`config.mk`:
```
export PLATFORM = ihp-sg13g2
export DESIGN_NAME = bin2bcd_seq
export DESIGN_NICKNAME = d
export VERILOG_FILES = /design/src/rtl/bin2bcd_seq.sv
export SDC_FILE = /design/constraint.sdc
export NUM_CORES = 1
export LEC_CHECK = 0
export BUFFER_PORTS_ARGS = -buffer_cell sg13g2_buf_2
export CORE_MARGIN = 25
export CORE_UTILIZATION = 54
export CTS_CLUSTER_SIZE = 6
export DETAILED_ROUTE_END_ITERATION = 10
export PLACE_DENSITY_LB_ADDON = 0.08
export SLEW_MARGIN = 20
export SYNTH_ARGS = -nofsm -noshare
export SYNTH_HDL_FRONTEND = slang
export SYNTH_SLANG_ARGS = --single-unit
```
`constraint.sdc`:
```
create_clock -name clk -period 1.6 [get_ports clk]
set_clock_uncertainty 0.1 [all_clocks]
set_input_delay 0.16 -clock clk [delete_from_list [all_inputs] [get_ports clk]]
set_output_delay 0.16 -clock clk [all_outputs]
set_load 0.01 [all_outputs]
```
`src/rtl/bin2bcd_seq.sv`:
```
// Sequential binary-to-BCD converter (shift-and-add-3, one bit per clock).
// Start/busy/done handshake, optional signed input, digit count and overflow.
module bin2bcd_seq #(
  parameter int BWIDTH    = 32,
  parameter int DIGITS    = 10,
  parameter int SIGNED_EN = 1
) (
  input  logic                          clk,
  input  logic                          rst_n,
  input  logic                          start,
  input  logic [BWIDTH-1:0]             bin_in,
  input  logic                          signed_in,
  output logic                          busy,
  output logic                          done,
  output logic [4*DIGITS-1:0]           bcd_out,
  output logic                          neg_out,
  output logic [$clog2(DIGITS+1)-1:0]   ndigits,
  output logic                          ovf
);

  localparam int BW = 4 * DIGITS;
  localparam int CW = $clog2(BWIDTH + 1);
  localparam int NW = $clog2(DIGITS + 1);

  localparam logic [0:0] IDLE = 1'b0;
  localparam logic [0:0] CONV = 1'b1;

  logic [0:0]        state;
  logic [BWIDTH-1:0] mag;
  logic [BW-1:0]     work;
  logic [CW-1:0]     cnt;
  logic              neg_r;
  logic              ovf_acc;

  logic [BW-1:0]     adj;
  logic [BW-1:0]     shifted;
  logic              out_bit;
  logic [NW-1:0]     nd;
  logic              neg_take;

  always_comb begin
    adj = '0;
    for (int i = 0; i < DIGITS; i++) begin
      if (work[4*i +: 4] >= 4'd5)
        adj[4*i +: 4] = work[4*i +: 4] + 4'd3;
      else
        adj[4*i +: 4] = work[4*i +: 4];
    end
  end

  assign shifted = {adj[BW-2:0], mag[BWIDTH-1]};
  assign out_bit = adj[BW-1];

  // Highest nonzero digit of the final value; an all-zero result counts as one digit.
  always_comb begin
    nd = NW'(1);
    for (int i = 0; i < DIGITS; i++) begin
      if (shifted[4*i +: 4] != 4'd0)
        nd = NW'(i + 1);
    end
  end

  assign neg_take = (SIGNED_EN != 0) && signed_in && bin_in[BWIDTH-1];

  always_ff @(posedge clk) begin
    if (!rst_n) begin
      state   <= IDLE;
      busy    <= 1'b0;
      done    <= 1'b0;
      bcd_out <= '0;
      neg_out <= 1'b0;
      ndigits <= NW'(1);
      ovf     <= 1'b0;
      mag     <= '0;
      work    <= '0;
      cnt     <= '0;
      neg_r   <= 1'b0;
      ovf_acc <= 1'b0;
    end else begin
      done <= 1'b0;
      unique case (state)
        IDLE: begin
          if (start) begin
            mag     <= neg_take ? (~bin_in + 1'b1) : bin_in;
            neg_r   <= neg_take;
            work    <= '0;
            ovf_acc <= 1'b0;
            cnt     <= CW'(BWIDTH);
            busy    <= 1'b1;
            state   <= CONV;
          end
        end
        CONV: begin
          work    <= shifted;
          mag     <= mag << 1;
          cnt     <= cnt - CW'(1);
          ovf_acc <= ovf_acc | out_bit;
          if (cnt == CW'(1)) begin
            bcd_out <= shifted;
            neg_out <= neg_r;
            ndigits <= nd;
            ovf     <= ovf_acc | out_bit;
            done    <= 1'b1;
            busy    <= 1'b0;
            state   <= IDLE;
          end
        end
        default: state <= IDLE;
      endcase
    end
  end

endmodule

```
==> metrics.txt, run 1 <==
Clock Tree Buf Depth=3; Crit Reg-Reg Endpoint=bcd_out[37]; Syn Inst Count=929; post-synth top area share=46.46%; largest area contributor in the netlist=dfrbpq_1; Flop pwr share=49.3%; ANT nets after route=0; worst setup margin=0.06192 ns; Pwr per Cell Area=528.9 mW/mm2; Initial Utilization=55.58%; Routability Congestion=0.5147; RSZ-0062 raised after global routing=no; die area=0.04356 mm2; fmax=650.2 MHz; DRC Markers=0; Netlist cell types=34; setup TNS=0 ns; Die X=208.7 um; CP arrival=1.68 ns; initial antenna violation count=0; CP Class=primary input to flop; fraction of layout cells with a size suffix above 1=12.63%; final period utilization=96.13%; routed via count=7111; CTS tree=built; r2r worst-path depth=9; R2R Setup Slk=0.17 ns; clock power share=45.0%; switch share=16.71%; Worst-Skew Late Latency=0.37 ns; clock transition at the registers of the reported paths=0.02 ns; Total Power=9.206 mW; sequential cell area fraction in the yosys report=46.46%; clk sinks=129; drt pass-1 iters=4; Synth Area per Inst=14.64 um2; worst setup slack after placement=0.03554 ns; reg2reg start=cnt[1]; total routed wirelength=26980 um; utilization after layout=71.12%; PortBufs=83; crit start category=primary input; CTS root buf=buf_8; routed wire length per instance=21.71 um; Diodes inserted=0; hold endpoint=mag[10]; max_cap viols=0; hold path depth=4; Worst Hold Class=primary input to flop; GRT Resource Usage Total=8.567%; P&R area growth vs syn=27.97%; count of final hold-check violations=0; first-pass GRT wire length=43540 um; Well Taps=0; die height=208.7 um; largest net degree at the start of global routing=17; vias per inst=5.721; relative slew slack=89.81%; nets=1280; core area=0.02447 mm2; # Post-CTS Setup Buffers=0; Comb power frac=5.8%; hpwl dp=20540 um; largest cells by area after synthesis=dfrbpq_1, a21oi_1, o21ai_1; number of global-route vias before repair=7122; Yosys reg bits=129; # IOs=84; Final Max Tran Viols=0; Psw=1.539 mW; failing checks=fanout limit; Peak VDD IR=0.02140 V; max-fanout violation count=1; status=finished with violations; crit-path max FO=7; CTS buffer count=49; Worst-Margin Slew=0.2555 ns; H-tree Lvls=5; 1st-iter DRT viols=357; Leakage=546.3 nW; most frequent cells in the layout=dfrbpq_1, tiehi, a21oi_1, buf_1, nor2_1; mapped cell area=0.01360 mm2; yosys warns=1; Cell Rows=41; CP endpoint kind=flop; GRT overflow=0; Int Power=7.667 mW; WP data required=1.74 ns; hold path startpoint=bin_in[10]; final setup violation count=0; Period minus WS final=1.538 ns
cells by family (layout without fill, tap and decap cells):
group           Yosys count  in the layout  synth area share, %
simple gates            415            415                26.52
compound gates          225            225                16.02
flops                   129            129                46.46
buf+inv                 118            304                6.309
xor+xnor                 31             31                3.308
mux                      10             10                1.334
other cells               1            129              0.05336
worst max path at each step:
stage,startpoint,endpoint,slack (ns),cells past startpoint
6_report,bin_in[12],mag[26],0.06,9
5_1_grt,bin_in[12],mag[26],0.02,9
4_1_cts,cnt[1],bcd_out[37],0.08,9
3_5_place_dp,bin_in[8],mag[26],0.04,9
3_3_place_gp,bin_in[0],mag[26],0.04,9
2_1_floorplan,bin_in[0],mag[27],0.07,8
Yosys cell counts:
cell,number
dfrbpq_1,129
a21oi_1,106
nor2_1,100
nand2_1,87
buf_1,81
o21ai_1,81
nand3_1,60
nor3_1,45
inv_1,30
nor2b_1,25
xnor2_1,24
and2_1,21
nand2b_1,21
a21o_1,18
nand4_1,13
a221oi_1,10
a22oi_1,10
mux2_1,10
nor4_1,9
and3_1,8
xor2_1,7
or2_1,6
buf_4,5
and4_1,4
or4_2,4
nand3b_1,3
or3_1,3
nor4_2,2
or4_1,2
buf_8,1
inv_4,1
nand2_2,1
nor2_2,1
tiehi,1
layout make-up:
| class | instances | area (um2) |
|---|---|---|
| clock buffer | 49 | 1504 |
| clock inverter | 1 | 5.443 |
| fill | 1190 | 7067 |
| inverter | 31 | 174.2 |
| multi-input combinational | 681 | 6425 |
| sequential | 129 | 6320 |
| tie | 129 | 936.2 |
| timing repair buffer | 223 | 2043 |
metrics by stage:
step	std cells	instance area (um2)	hold slack [ns]
floorplan	1057	14530	0.1629
global placement	1167	15480	0.1787
detailed placement	1169	15500	0.1810
CTS	1243	17400	0.01253
global route	1243	17410	0.02300
finish	1243	17410	0.02631
sequential cells by signal, indices dropped and copies added (netlist names):
| name | cells |
|---|---|
| bcd_out | 40 |
| busy | 1 |
| cnt | 6 |
| done | 1 |
| mag | 32 |
| ndigits | 4 |
| neg_out | 1 |
| neg_r | 1 |
| ovf | 1 |
| ovf_acc | 1 |
| state | 1 |
| work | 40 |
worst max-delay path, stage by stage:
cell and delay (ns):
dlygate4sd3_1 0.37, buf_2 0.09, or3_1 0.18, or4_2 0.23, nor4_2 0.13, and3_1 0.23, buf_1 0.11, nand4_1 0.11
nand4_1 0.07
power groups by stage:
stage	clock network, mW	logic (mW)	registers [mW]
2_1_floorplan	0	0.306	4.56
3_3_place_gp	0	0.483	4.57
3_5_place_dp	0	0.488	4.57
4_1_cts	4.18	0.526	4.54
5_1_grt	4.35	0.598	4.54
6_report	4.14	0.532	4.54
routing by layer:
layer | track usage, % | vias up | wire [um]
Metal5 | 0 | - | 24
Metal1 | - | 3790 | -
Metal2 | 22.48 | 3191 | 14970
Metal3 | 12.84 | 124 | 11400
Metal4 | 0 | 6 | 583
timing repair:
action | CTS | global route
endpoints found under the hold margin | 20 | 0
hold buffers | 24 | 0
endpoints found under the setup margin | 0 | 6
gates resized for setup | 0 | 4
Power figures use the tool's default switching activity.
==> run 2, diff against run 1 <==
--- a/config.mk
+++ b/config.mk
@@ -6,6 +6,7 @@
 export NUM_CORES = 1
 export LEC_CHECK = 0
 export BUFFER_PORTS_ARGS = -buffer_cell sg13g2_buf_2
+export CORE_ASPECT_RATIO = 1.4
 export CORE_MARGIN = 25
 export CORE_UTILIZATION = 54
 export CTS_CLUSTER_SIZE = 6
==> run 2 against run 1 <==
  * Flip-flop and latch count stayed put
  * The run still ends with fanout limit unresolved
  * Routed wire length down 0.56%
  * Via count down 0.42%
  * Sequential share of layout area is 0.080 points higher
  * Non-clock buffer count fell by 6
  * Final cell count decreased by 0.48%
==> metrics.txt, run 2 (synthesis gave the netlist of run 1 again) <==
status=finished with violations; failing checks=fanout limit; largest net degree at the start of global routing=17 (unchanged); Worst-Margin Slew=0.3344 ns (+0.07885 ns); fraction of layout cells with a size suffix above 1=12.77% (+0.14 points); initial antenna violation count=0 (unchanged); number of global-route vias before repair=6954 (-2.4%); Psw=1.509 mW (-1.9%); CP Class=primary input to flop; vias per inst=5.724 (about the same); DRC Markers=0 (unchanged); P&R area growth vs syn=27.69%; Peak VDD IR=0.007230 V (-66%); drt pass-1 iters=5 (+1); post-route cell area=0.01737 mm2 (-0.22%); setup TNS=0 ns (unchanged); Worst Hold Class=primary input to flop; Cell Rows=49 (+20%); count of final hold-check violations=0 (unchanged); CTS root buf=buf_8; first-pass GRT wire length=43210 um (-0.76%); Clock Tree Buf Depth=3 (unchanged); hpwl dp=20390 um (-0.73%); Die X=184.1 um (-12%); fmax=635.7 MHz (-2.2%); Worst-Skew Late Latency=0.37 ns (about the same); GRT overflow=0 (unchanged); Period minus WS final=1.573 ns (+0.03495 ns); max_cap viols=0 (unchanged); Leakage=561.9 nW (+2.9%); crit start category=primary input; Pwr per Cell Area=528.4 mW/mm2 (about the same); Final Max Tran Viols=0 (unchanged); clk sinks=129 (unchanged); clock transition at the registers of the reported paths=0.02 ns (about the same); nets=1274 (-0.47%); worst setup slack after placement=-0.01159 ns (-0.04713 ns); DP Area=0.01543 mm2 (-0.45%); clock power share=44.8% (-0.2 points); final setup violation count=0 (unchanged); die height=237.8 um (+14%); Hold Slack=0.02261 ns (-0.003699 ns); relative slew slack=86.66% (-3.1 points); PortBufs=83 (unchanged); routed wire length per instance=21.69 um (about the same); H-tree Lvls=5 (unchanged); CTS buffer count=49 (unchanged); Int Power=7.669 mW (about the same); # Post-CTS Setup Buffers=0 (unchanged); GRT Resource Usage Total=8.314% (-0.25 points); die area=0.04379 mm2 (+0.51%); CP arrival=1.72 ns (+0.04 ns); switch share=16.44% (-0.27 points); crit-path max FO=5 (-2); 1st-iter DRT viols=392 (+9.8%); final period utilization=98.31% (+2.2 points); Routability Congestion=0.5172 (+0.49%); Flop pwr share=49.4% (about the same); ANT nets after route=0 (unchanged); CP endpoint kind=flop; RSZ-0062 raised after global routing=no; top flop regs=bcd_out x40, work x40, mag x32; worst setup margin=0.02697 ns (-0.03495 ns); CTS tree=built; core area=0.02472 mm2 (+0.99%); # IOs=84 (unchanged); Initial Utilization=55.04% (-0.54 points); max-fanout violation count=1 (unchanged); utilization after layout=70.28% (-0.85 points); routed via count=7081 (-0.42%); Comb power frac=5.8% (about the same); WP data required=1.74 ns (about the same); Diodes inserted=0 (unchanged); total routed wirelength=26830 um (-0.56%); most frequent cells in the layout=dfrbpq_1, tiehi, a21oi_1, nor2_1, buf_2; Well Taps=0 (unchanged)
[run 2: cell types whose count changed in the layout (fill, tap and decap cells not counted), sizes merged]
cell / change
buf: -8
dlygate4sd3: +2
[run 2: final timing paths]
| path | cells past startpoint | start | to | slack [ns] |
|---|---|---|---|---|
| worst max-delay path | 9 | bin_in[12] | mag[29] | 0.03 |
| worst min-delay path | 5 | bin_in[14] | mag[14] | 0.02 |
| worst max register to register | 7 | state | mag[20] | 0.12 |
| worst min register to register | 2 | mag[10] | mag[11] | 0.19 |
[run 2: repair_timing]
action,4_1_cts,5_1_grt
hold buffers,26,0
resized for setup,0,2
hold endpoints to repair,23,0
setup endpoints to repair,0,7
[run 2: power by group through the flow]
stage                     sequential, mW  clock [mW]  combinational (mW)
final                               4.53        4.11               0.531
after global routing                4.54        4.33               0.595
after CTS                           4.53        4.15               0.524
after detailed placement            4.57           0               0.484
after global placement              4.57           0               0.481
after floorplan                     4.56           0               0.306
[run 2: worst max-delay path, stage by stage]
cell and delay (ns):
dlygate4sd3_1 0.36, buf_2 0.09, or3_1 0.17, or4_2 0.23, nor4_2 0.17, and3_1 0.22, buf_2 0.11, nand4_1 0.13
nand4_1 0.07
[run 2: area by class of cell]
cell class                      instances  area, um2
Sequential cell                       129       6320
Clock buffer                           49       1504
Fill cell                            1214       7347
Clock inverter                          1      5.443
Multi-Input combinational cell        681       6425
Timing Repair Buffer                  217       2005
Inverter                               31      174.2
Tie cell                              129      936.2
[run 2: per-stage QoR]
step	power (mW)	cells
final	9.178	1237
after global placement	5.046	1161
after global routing	9.464	1237
after CTS	9.210	1237
after floorplan	4.868	1057
after detailed placement	5.051	1161
[run 2: per-layer routing]
layer / track usage (%) / wire length [um]
Metal3: 11.84 / 10760
Metal4: 0 / 698
Metal5: 0 / 18
Metal2: 22.50 / 15350
